===== src/rtl/sbox_layer_seq.sv =====
// Nibble-serial substitution layer: one shared 4-bit sbox walks LSB-first across
// a 4*NIB-bit block, with valid/ready handshakes on both sides.
module sbox_layer_seq #(
    parameter int NIB = 16,
    parameter int CW  = $clog2(NIB)
) (
    input  logic             clk,
    input  logic             rst_n,
    input  logic             in_valid,
    output logic             in_ready,
    input  logic [4*NIB-1:0] in_data,
    output logic             out_valid,
    input  logic             out_ready,
    output logic [4*NIB-1:0] out_data,
    output logic             busy
);

    typedef enum logic [1:0] {
        IDLE = 2'd0,
        SUB  = 2'd1,
        DONE = 2'd2
    } state_t;

    state_t           state;
    state_t           state_nxt;
    logic [CW-1:0]    cnt;
    logic [4*NIB-1:0] data_q;
    logic             load;
    logic             last;
    logic [3:0]       nib_cur;
    logic [3:0]       nib_sub;

    function automatic logic [3:0] sbox(input logic [3:0] x);
        logic [3:0] r;
        case (x)
            4'h0: r = 4'hC;
            4'h1: r = 4'h5;
            4'h2: r = 4'h6;
            4'h3: r = 4'hB;
            4'h4: r = 4'h9;
            4'h5: r = 4'h0;
            4'h6: r = 4'hA;
            4'h7: r = 4'hD;
            4'h8: r = 4'h3;
            4'h9: r = 4'hE;
            4'hA: r = 4'hF;
            4'hB: r = 4'h8;
            4'hC: r = 4'h4;
            4'hD: r = 4'h7;
            4'hE: r = 4'h1;
            default: r = 4'h2;
        endcase
        return r;
    endfunction

    assign load     = in_valid & in_ready;
    assign last     = (cnt == CW'(NIB - 1));
    assign nib_cur  = data_q[4*cnt +: 4];
    assign nib_sub  = sbox(nib_cur);
    assign out_data = data_q;

    always_ff @(posedge clk or negedge rst_n) begin
        if (!rst_n) begin
            state <= IDLE;
        end else begin
            state <= state_nxt;
        end
    end

    always_comb begin
        state_nxt = state;
        case (state)
            IDLE: if (in_valid) state_nxt = SUB;
            SUB:  if (last) state_nxt = DONE;
            DONE: if (out_ready) state_nxt = in_valid ? SUB : IDLE;
            default: state_nxt = IDLE;
        endcase
    end

    // in_ready depends on out_ready only, never on in_valid
    always_comb begin
        in_ready  = (state == IDLE) | ((state == DONE) & out_ready);
        out_valid = (state == DONE);
        busy      = (state == SUB);
    end

    always_ff @(posedge clk or negedge rst_n) begin
        if (!rst_n) begin
            cnt    <= '0;
            data_q <= '0;
        end else if (load) begin
            cnt    <= '0;
            data_q <= in_data;
        end else if (state == SUB) begin
            data_q[4*cnt +: 4] <= nib_sub;
            cnt                <= last ? '0 : cnt + CW'(1);
        end
    end

endmodule


===== config.mk =====
export PLATFORM = asap7
export DESIGN_NAME = sbox_layer_seq
export DESIGN_NICKNAME = d
export VERILOG_FILES = /design/src/rtl/sbox_layer_seq.sv
export SDC_FILE = /design/constraint.sdc
export NUM_CORES = 1
export LEC_CHECK = 0
export ABC_AREA = 1
export BUFFER_PORTS_ARGS = -buffer_cell BUFx2_ASAP7_75t_R
export CAP_MARGIN = 20
export CORE_UTILIZATION = 35
export CORNER = BC
export DETAILED_ROUTE_END_ITERATION = 10
export HOLD_SLACK_MARGIN = 5.0
export SYNTH_ARGS = -nofsm -noshare
export SYNTH_HDL_FRONTEND = slang
export SYNTH_SLANG_ARGS = --single-unit

===== constraint.sdc =====
# times in ps, capacitances in fF
create_clock -name clk -period 419 [get_ports clk]
set_input_delay 62.85 -clock clk [delete_from_list [all_inputs] [get_ports clk]]
set_output_delay 62.85 -clock clk [all_outputs]
set_load 1 [all_outputs]

==> results of run 1 <==
-- flip-flops by register name, summed over array words and instances, names as in the netlist --
| name | cells |
|---|---|
| cnt | 4 |
| out_data | 64 |
| state | 2 |
-- cell usage after synthesis, types with 2 or more instances --
cell / instances
NAND2x1_ASAP7_75t_R: 60
INVx3_ASAP7_75t_R: 2
BUFx3_ASAP7_75t_R: 3
AO32x1_ASAP7_75t_R: 16
DFFASRHQNx1_ASAP7_75t_R: 70
AO31x2_ASAP7_75t_R: 2
BUFx6f_ASAP7_75t_R: 4
NAND3x1_ASAP7_75t_R: 11
NOR2x1_ASAP7_75t_R: 69
INVx1_ASAP7_75t_R: 121
AOI22x1_ASAP7_75t_R: 43
OAI21x1_ASAP7_75t_R: 65
AND2x4_ASAP7_75t_R: 2
AOI21x1_ASAP7_75t_R: 63
BUFx12f_ASAP7_75t_R: 4
BUFx4f_ASAP7_75t_R: 2
AND2x2_ASAP7_75t_R: 18
NAND2x2_ASAP7_75t_R: 8
NOR2x2_ASAP7_75t_R: 12
OR4x1_ASAP7_75t_R: 2
AND3x1_ASAP7_75t_R: 14
OA21x2_ASAP7_75t_R: 18
BUFx2_ASAP7_75t_R: 15
INVx2_ASAP7_75t_R: 5
AO21x1_ASAP7_75t_R: 26
-- cell families (layout without fill, tap and decap cells) --
logic type      after synthesis  in the layout
flops                        70             70
simple gates                197            197
other cells                   1             70
compound gates              235            235
buf+inv                     159            290
xor+xnor                      1              1
-- power breakdown --
group / internal, mW / switching [mW] / total (mW)
Combinational: 0.652 / 1.32 / 1.98
Clock: 0.0949 / 0.0958 / 0.191
Sequential: 0.428 / 0.112 / 0.541
Total: 1.17 / 1.53 / 2.71
-- stage by stage --
step | utilization (%) | worst slack (ps) | cell area (µm²) | cells | hold WS [ps]
6_report | 42.41 | 60.49 | 98.68 | 975 | 25.77
3_3_place_gp | 41.65 | 76.55 | 96.91 | 959 | 39.06
3_5_place_dp | 41.65 | 73.14 | 96.91 | 959 | 39.22
5_1_grt | 42.41 | 52.10 | 98.68 | 975 | 22.40
2_1_floorplan | - | 153.8 | 86.43 | 732 | 38.27
4_1_cts | 42.41 | 69.88 | 98.68 | 975 | 23.85
-- worst max path at each step --
stage | from | end
after detailed placement | cnt[0]$_DFFE_PN0P_ | out_data[15]$_DFFE_PN0P_
after floorplan | cnt[0]$_DFFE_PN0P_ | out_data[55]$_DFFE_PN0P_
after global placement | cnt[0]$_DFFE_PN0P_ | out_data[15]$_DFFE_PN0P_
after global routing | cnt[0]$_DFFE_PN0P_ | out_data[15]$_DFFE_PN0P_
after CTS | cnt[0]$_DFFE_PN0P_ | out_data[15]$_DFFE_PN0P_
final | cnt[0]$_DFFE_PN0P_ | out_data[15]$_DFFE_PN0P_
-- metal layers --
layer | up-vias | share of wire [%] | GRT usage (%)
M7 | - | 0 | 0
M6 | 0 | 0 | 0
M5 | 0 | 3.1 | 2.353
M4 | 89 | 9.3 | 2.352
M3 | 474 | 48 | 19.11
M2 | 3783 | 39 | 23.78
M1 | 2495 | - | -
-- layout make-up --
cell class,count,area share (%)
Tap cell,112,3.310
Timing Repair Buffer,144,10.79
Inverter,130,6.043
Clock buffer,14,1.625
Multi-Input combinational cell,433,48.08
Sequential cell,70,26.89
Clock inverter,2,0.1625
Tie cell,70,3.103
-- worst max-delay path, stage by stage, from the launching register on --
cell and delay, ps:
DFFASRHQNx1_ASAP7_75t_R 60, BUFx3_ASAP7_75t_R 49, NOR2x1_ASAP7_75t_R 24, INVx1_ASAP7_75t_R 11, AOI21x1_ASAP7_75t_R 11, OAI21x1_ASAP7_75t_R 10, NAND2x1_ASAP7_75t_R 14, NOR2x1_ASAP7_75t_R 21
NAND2x1_ASAP7_75t_R 20, NAND2x1_ASAP7_75t_R 8, AO21x1_ASAP7_75t_R 17, NAND2x1_ASAP7_75t_R 32, BUFx3_ASAP7_75t_R 28, NAND2x1_ASAP7_75t_R 13, OAI21x1_ASAP7_75t_R 11
==> out/results.ini, run 1 <==
[run_status]
run_status = complete, no violations

[synth]
yosys.area.top_type_share_pct = 31.81
synth.avg_cell_area_um2 = 0.1258
synth.area.top_cells = DFFASRHQNx1_ASAP7_75t_R 32%, OAI21x1_ASAP7_75t_R 9.1%, AOI21x1_ASAP7_75t_R 8.8%, AOI22x1_ASAP7_75t_R 7.5%, NOR2x1_ASAP7_75t_R 7.2%
synth_compound_gate_area_share_pct = 33.40
async_flop_share_pct = 100.0
synthesis.area_um2 = 83.41
yosys_register_bits = 70
post_synth_num_cell_types = 33
xor_xnor_portion_of_the_synthesized_cell_area_pct = 0.1923
netlist_instances = 663
synthDominantAreaCellType = DFFASRHQNx1_ASAP7_75t_R
synthesized_area_fraction_occupied_by_adder_cells_pct = 0
synth_comb_area_leader = compound AO/OA/AOI/OAI gates
synth-seq-area-share_pct = 31.81
synth-warning-count = 1
synth-main-ff-cell = DFFASRHQNx1_ASAP7_75t_R
synth_simple_gate_area_share_pct = 23.28

[clock_network]
clock_tree.htree_level_count = 3
post_cts.repair.setup_buffers = 0
cts_resized = 0
numCtsBuffers = 9
clk_latency_ps = 49
clk_pin_slew_worst_paths_ps = 18
clock-root-buffer = BUFx4_ASAP7_75t_R
cts_tree = done
clkSinkCount = 70
cts_max_path_buffers = 2
cts_hold_buffers = 0

[final_layout]
multiInputGateArea_um2 = 47.44
nets = 926
mostFrequentLayoutCells = 137 x BUFx2_ASAP7_75t_R, 121 x INVx1_ASAP7_75t_R, 70 x DFFASRHQNx1_ASAP7_75t_R, 70 x TIEHIx1_ASAP7_75t_R, 69 x NOR2x1_ASAP7_75t_R
growth_of_design_area_from_synthesis_to_finish_pct = 18.30
register_area_um2 = 26.54
nFillCells = 1291
antennaDiodeCount = 0
most_frequent_standard_cell_in_the_layout_excluding_fill_and_tap_cells = BUFx2_ASAP7_75t_R
final_layout_size_suffix_gt1_share_pct = 26.88

[routing]
final_antenna_net_count = 0
vias_per_cell = 7.016
routed_wire_length_per_instance_um = 2.483
routed-via-count = 6841
dr.first_iter.drc_count = 106
route.detailed.drc = 0
drt-pass1-iter-count = 3
route.final.wire_length_um = 2421
m3RoutedLength_um = 1166
drt-m2-wl_um = 952
detailroute.wirelength.m4_um = 226

[sta]
setup_violations = 0
clock.fmax_mhz = 2789
drv_slew = 0
worstMarginPinSlew_ps = 175.5
final_period_minus_worst_setup_slack_ps = 358.5
grt_setup_unrepaired = false
timing.slew.headroom_pct = 45.14
hold_viol = 0
timing.setup.tns_ps = 0
timing.final.crit_share_pct = 85.56
fin_worst_skew_ps = 3.394

[pwr]
power_density_nw_per_um2 = 27440
max-vdd-ir-drop_mv = 5.920
fin_total_pwr_mw = 2.708
leakagePower_nw = 47.74

[grt]
number_of_global_route_vias_before_repair = 6185
grt_pass1_wl_um = 3617
grt_start_max_net_pins = 50
grt_overflow = 0
grtUsageTotal_pct = 9.754

[critical_path]
worst_setup_path_start_kind = flop
timing.rr.start = cnt[0]$_DFFE_PN0P_
worstPathRequired_ps = 453
regToRegSetupSlack_ps = 60
cp_data_arrival_time_ps = 393
worstSetupPathType = flop to flop
ff2ff_path_depth = 14
cp-end-kind = flop
critical_path.max_fanout = 35
crit-reg2reg-capture = out_data[15]$_DFFE_PN0P_

[floorplanning]
floorplan.io_pins = 135
dieArea_um2 = 304.0
core_um2 = 232.7
num_rows = 56
fp.dieH_um = 17.44
start_util_pct = 35.85
die-width_um = 17.44

[placement]
numPortBuffers = 134
gp_routability_congestion = 0.6033
dp_hpwl_um = 1956

[hold_path]
hold-path-cell-count = 3
holdCritStartpoint = in_data[11]
hold-path-endpoint = out_data[11]$_DFFE_PN0P_
timing.hold.worst.class = input port to flop

[job]
maxCapViolCount = 0

Power figures use the tool's default switching activity.
==> run 2, diff against run 1 <==
Settings changed: ABC_AREA 1 to unset.
==> out/results.ini, run 2 <==
[routing]
dr.first_iter.drc_count = 202
route.final.wire_length_um = 1820
drt-pass1-iter-count = 4
m3RoutedLength_um = 868
drt-m2-wl_um = 678
routed-via-count = 5474
detailroute.wirelength.m4_um = 186
route.detailed.drc = 0
final_antenna_net_count = 0
routed_wire_length_per_instance_um = 2.401
vias_per_cell = 7.222

[floorplanning]
num_rows = 49
start_util_pct = 35.97
dieArea_um2 = 240.9
die-width_um = 15.52
fp.dieH_um = 15.52
core_um2 = 177.9
floorplan.io_pins = 135

[clock_network]
clock-root-buffer = BUFx4_ASAP7_75t_R
cts_tree = done
clock_tree.htree_level_count = 3
cts_hold_buffers = 0
clk_pin_slew_worst_paths_ps = 17
numCtsBuffers = 9
cts_resized = 0
clkSinkCount = 70
clk_latency_ps = 47
post_cts.repair.setup_buffers = 0
cts_max_path_buffers = 2

[sta]
timing.slew.headroom_pct = 45.23
timing.final.crit_share_pct = 79.17
worst_hold_margin_ps = 30.82
grt_setup_unrepaired = false
worstMarginPinSlew_ps = 175.3
fin_worst_skew_ps = 3.295
final_period_minus_worst_setup_slack_ps = 331.7
setup_violations = 0
hold_viol = 0
timing.setup.tns_ps = 0
clock.fmax_mhz = 3015
drv_slew = 0

[placement]
dp_hpwl_um = 1378
numPortBuffers = 134
gp_routability_congestion = 0.5721
place_inst = 743
post_dp_cell_area_um2 = 77.54

[hold_path]
timing.hold.worst.class = input port to flop
hold-path-cell-count = 2

[synth]
post_synth_num_cell_types = 35
netlist_instances = 465
synth-main-ff-cell = DFFASRHQNx1_ASAP7_75t_R
synth-warning-count = 1
yosys.area.top_type_share_pct = 41.47
synthDominantAreaCellType = DFFASRHQNx1_ASAP7_75t_R
synth.avg_cell_area_um2 = 0.1376
synth-seq-area-share_pct = 41.47
yosys_register_bits = 70
list_of_most_frequent_post_synthesis_cells = 77 x INVx1_ASAP7_75t_R, 70 x DFFASRHQNx1_ASAP7_75t_R, 50 x NOR2x1_ASAP7_75t_R
synth.area.top_cells = DFFASRHQNx1_ASAP7_75t_R 41%, AO221x1_ASAP7_75t_R 9.6%, NOR2x1_ASAP7_75t_R 6.8%, INVx1_ASAP7_75t_R 5.3%, NAND2x1_ASAP7_75t_R 5.2%
most_frequent_cell_after_synthesis = INVx1_ASAP7_75t_R
synthesis.area_um2 = 63.99
async_flop_share_pct = 100.0

[final_layout]
final_layout_size_suffix_gt1_share_pct = 33.94
mostFrequentLayoutCells = 136 x BUFx2_ASAP7_75t_R, 77 x INVx1_ASAP7_75t_R, 70 x DFFASRHQNx1_ASAP7_75t_R, 70 x TIEHIx1_ASAP7_75t_R, 50 x NOR2x1_ASAP7_75t_R
nets = 725
most_frequent_standard_cell_in_the_layout_excluding_fill_and_tap_cells = BUFx2_ASAP7_75t_R
number_of_flip_flops_in_the_largest_register = 64
growth_of_design_area_from_synthesis_to_finish_pct = 24.33
antennaDiodeCount = 0
finish.cell_count_without_fillers = 758
finalInstanceArea_um2 = 79.56

[critical_path]
worst_path_max_delay_cell = DFFASRHQNx1_ASAP7_75t_R
critical_path.max_fanout = 16
cp-end-kind = flop
worstPathRequired_ps = 452
ff2ff_path_depth = 8
worst_setup_path_start_kind = flop
worstSetupPathType = flop to flop
path_cells = BUFx3 > NAND2x1 > OA211x2 > OA33x2 > OA221x2 > OR3x1 > AOI22x1 > AO221x1
cp_data_arrival_time_ps = 364
critical_path.max_stage_delay_ps = 84

[job]
maxCapViolCount = 0

[grt]
number_of_global_route_vias_before_repair = 4964
grt_start_max_net_pins = 71
grtUsageTotal_pct = 9.017
grt_overflow = 0
grt_pass1_wl_um = 2708

[run_status]
run_status = complete, no violations

[run 2: cell types whose count changed in the layout (fill, tap and decap cells not counted), moves of 11 or more]
cell                 previous run  this run
OR3x1_ASAP7_75t_R               0        11
OA211x2_ASAP7_75t_R             1        28
NOR2x2_ASAP7_75t_R             12         0
AO221x1_ASAP7_75t_R             0        42
OAI21x1_ASAP7_75t_R            65         1
NAND3x1_ASAP7_75t_R            11         0
AOI21x1_ASAP7_75t_R            63         1
AOI22x1_ASAP7_75t_R            43         5
NOR2x1_ASAP7_75t_R             69        50
INVx1_ASAP7_75t_R             121        77
NAND2x1_ASAP7_75t_R            60        38
[run 2: path summary, 6_finish.rpt]
path	start	to	slack (ps)
max	cnt[1]$_DFFE_PN0P_	out_data[22]$_DFFE_PN0P_	87
min	in_data[17]	out_data[17]$_DFFE_PN0P_	31
max reg2reg	cnt[1]$_DFFE_PN0P_	out_data[22]$_DFFE_PN0P_	87
min reg2reg	out_data[58]$_DFFE_PN0P_	out_data[58]$_DFFE_PN0P_	56
max in group asynchronous	rst_n	out_data[52]$_DFFE_PN0P_	315
min in group asynchronous	rst_n	out_data[24]$_DFFE_PN0P_	31
[run 2: cell families (layout without fill, tap and decap cells)]
| group | Yosys count | after routing | synth area share [%] |
|---|---|---|---|
| xor gates and xnor gates | 4 | 4 | 1.025 |
| and+or+nand+nor | 145 | 145 | 20.82 |
| buffers and inverters | 106 | 232 | 9.501 |
| other | 1 | 70 | 0.06835 |
| DFF | 70 | 70 | 41.47 |
| AOI/OAI and AO/OA | 139 | 139 | 27.11 |
[run 2: per-layer routing]
layer	share of wire [%]	GRT usage, %
M2	37	20.45
M3	48	17.68
M4	10	2.825
M5	4.7	3.222
M6	0	0
M7	0	0
[run 2: stage by stage]
step / utilization, % / setup WS (ps)
5_1_grt: 44.73 / 76.50
2_1_floorplan: - / 142.9
3_5_place_dp: 43.59 / 93.16
3_3_place_gp: 43.59 / 96.39
6_report: 44.73 / 87.28
4_1_cts: 44.55 / 89.24
[run 2: critical path: cells and delay by family (launching register included)]
kind            cells  cell delay, ps
compound gates      5             160
flops               1              84
simple gates        2              34
buf+inv             1              34
[run 2: area by class of cell]
class                   instances  area (µm²)
fillers                       964       98.33
multi-input cells             288       31.33
flip-flops and latches         70       26.54
repair buffers                140       10.64
inverters                      78       3.426
tie cells                      70       3.062
well taps                      98       2.858
clock buffers                  14       1.706
Power of run 2 is left out: the tool's default activity adds up to more than one toggle a clock period on the data nets, which glitch-free logic cannot reach.
==> run 3, diff against run 2 <==
Clock period 419 ps to 280 ps, I/O delays scaled along.
==> out/results.ini, run 3 (synthesized netlist as in run 2, its figures left out) <==
[clock_network]
clk_latency_ps = 48
clkSinkCount = 70
clk_pin_slew_worst_paths_ps = 18
clock_tree.htree_level_count = 3
numCtsBuffers = 9
cts_tree = done
clock-root-buffer = BUFx4_ASAP7_75t_R
cts_max_path_buffers = 2

[sta]
worst_slack_ps = -1.883
timing.slew.headroom_pct = 69.32
worst_hold_margin_ps = 8.452
fin_worst_skew_ps = 3.305
worstMarginPinSlew_ps = 98.17
grt_setup_unrepaired = true
drv_slew = 0
final_period_minus_worst_setup_slack_ps = 281.9
timing.final.crit_share_pct = 100.7
clock.fmax_mhz = 3548
hold_viol = 0
setup_violations = 3

[floorplanning]
die-width_um = 15.52
num_rows = 49
dieArea_um2 = 240.9
floorplan.io_pins = 135
start_util_pct = 35.97
core_um2 = 177.9
fp.dieH_um = 15.52

[final_layout]
finalInstanceArea_um2 = 84.18
postLayoutCoreUtil_pct = 47.32
mostFrequentLayoutCells = 137 x BUFx2_ASAP7_75t_R, 77 x INVx1_ASAP7_75t_R, 70 x DFFASRHQNx1_ASAP7_75t_R, 70 x TIEHIx1_ASAP7_75t_R, 50 x NOR2x1_ASAP7_75t_R
growth_of_design_area_from_synthesis_to_finish_pct = 31.56
final_layout_size_suffix_gt1_share_pct = 38.03
most_frequent_standard_cell_in_the_layout_excluding_fill_and_tap_cells = BUFx2_ASAP7_75t_R
nets = 765
antennaDiodeCount = 0
number_of_flip_flops_in_the_largest_register = 64

[placement]
gp_routability_congestion = 0.5797
post_dp_cell_area_um2 = 79.26
numPortBuffers = 134
dp_hpwl_um = 1458

[routing]
vias_per_cell = 7.206
dr.first_iter.drc_count = 151
final_antenna_net_count = 0
drt-pass1-iter-count = 4
route.detailed.drc = 0
route.final.wire_length_um = 1933
routed-via-count = 5765
routed_wire_length_per_instance_um = 2.416

[critical_path]
path_cells = BUFx6f > BUFx12f > NAND2x1 > OA211x2 > OA33x2 > OA221x2 > XNOR2x1 > AOI221x1 > BUFx3 > AO221x1
worstSetupPathType = flop to flop
cp-end-kind = flop
critical_path.max_fanout = 9
worst_setup_path_start_kind = flop
cp_data_arrival_time_ps = 317
worstPathRequired_ps = 315
worst_path_max_delay_cell = DFFASRHQNx1_ASAP7_75t_R
critical_path.max_stage_delay_ps = 44
regToRegSetupSlack_ps = -2

[run_status]
violations = negative setup slack
run_status = complete, but fails checks

[grt]
grt_start_max_net_pins = 35
number_of_global_route_vias_before_repair = 5443
grtUsageTotal_pct = 9.657
grt_overflow = 0
grt_pass1_wl_um = 2901

[job]
maxCapViolCount = 0

[hold_path]
timing.hold.worst.class = input port to flop

## run 3: stage by stage
stage / TNS, ps / instances / worst slack (ps)
2_1_floorplan: 0 / 534 / 3.874
3_3_place_gp: 0 / 760 / 2.251
3_5_place_dp: -10.76 / 760 / -2.617
4_1_cts: -0.01904 / 795 / -0.01904
5_1_grt: -21.35 / 800 / -4.690
6_report: -3.685 / 800 / -1.883
## run 3: what timing repair did
item,4_1_cts,5_1_grt
hold buffers,2,0
endpoints found under the hold margin,2,0
gates cloned,4,0
resized for setup,7,5
setup endpoints to repair,22,29
setup buffers,13,5
pin swaps,9,9
## run 3: final cells by class
cell class              count  area, µm²
clock buffers              13      1.633
clock inverters             3     0.2770
fillers                   954      93.71
inverters                  78      3.426
multi-input cells         289      31.54
flip-flops and latches     70      26.54
well taps                  98      2.858
tie cells                  70      3.062
repair buffers            179      14.86
## run 3: critical path, delay by kind of cell, from the launching register on
kind	cells	cell delay (ps)
simple gates	1	7
buf+inv	3	55
xor+xnor	1	27
flops	1	44
compound gates	5	127
## run 3: worst paths after layout
kind,start,to,cells past startpoint
max,cnt[1]$_DFFE_PN0P_,out_data[19]$_DFFE_PN0P_,10
max reg2reg,cnt[1]$_DFFE_PN0P_,out_data[19]$_DFFE_PN0P_,10
min,in_data[18],out_data[18]$_DFFE_PN0P_,2
min reg2reg,out_data[39]$_DFFE_PN0P_,out_data[39]$_DFFE_PN0P_,2
max in group asynchronous,rst_n,out_data[53]$_DFFE_PN0P_,3
min in group asynchronous,rst_n,out_data[24]$_DFFE_PN0P_,3
## run 3: per-layer routing
| layer | global-route usage, % | part of all wire [%] | wire length, µm |
|---|---|---|---|
| M5 | 3.812 | 5.0 | 96 |
| M4 | 2.695 | 10 | 200 |
| M2 | 21.25 | 35 | 684 |
| M7 | 0 | 0 | 0 |
| M3 | 19.45 | 49 | 951 |
| M6 | 0 | 0 | 0 |
Power of run 3 is left out for the same reason.
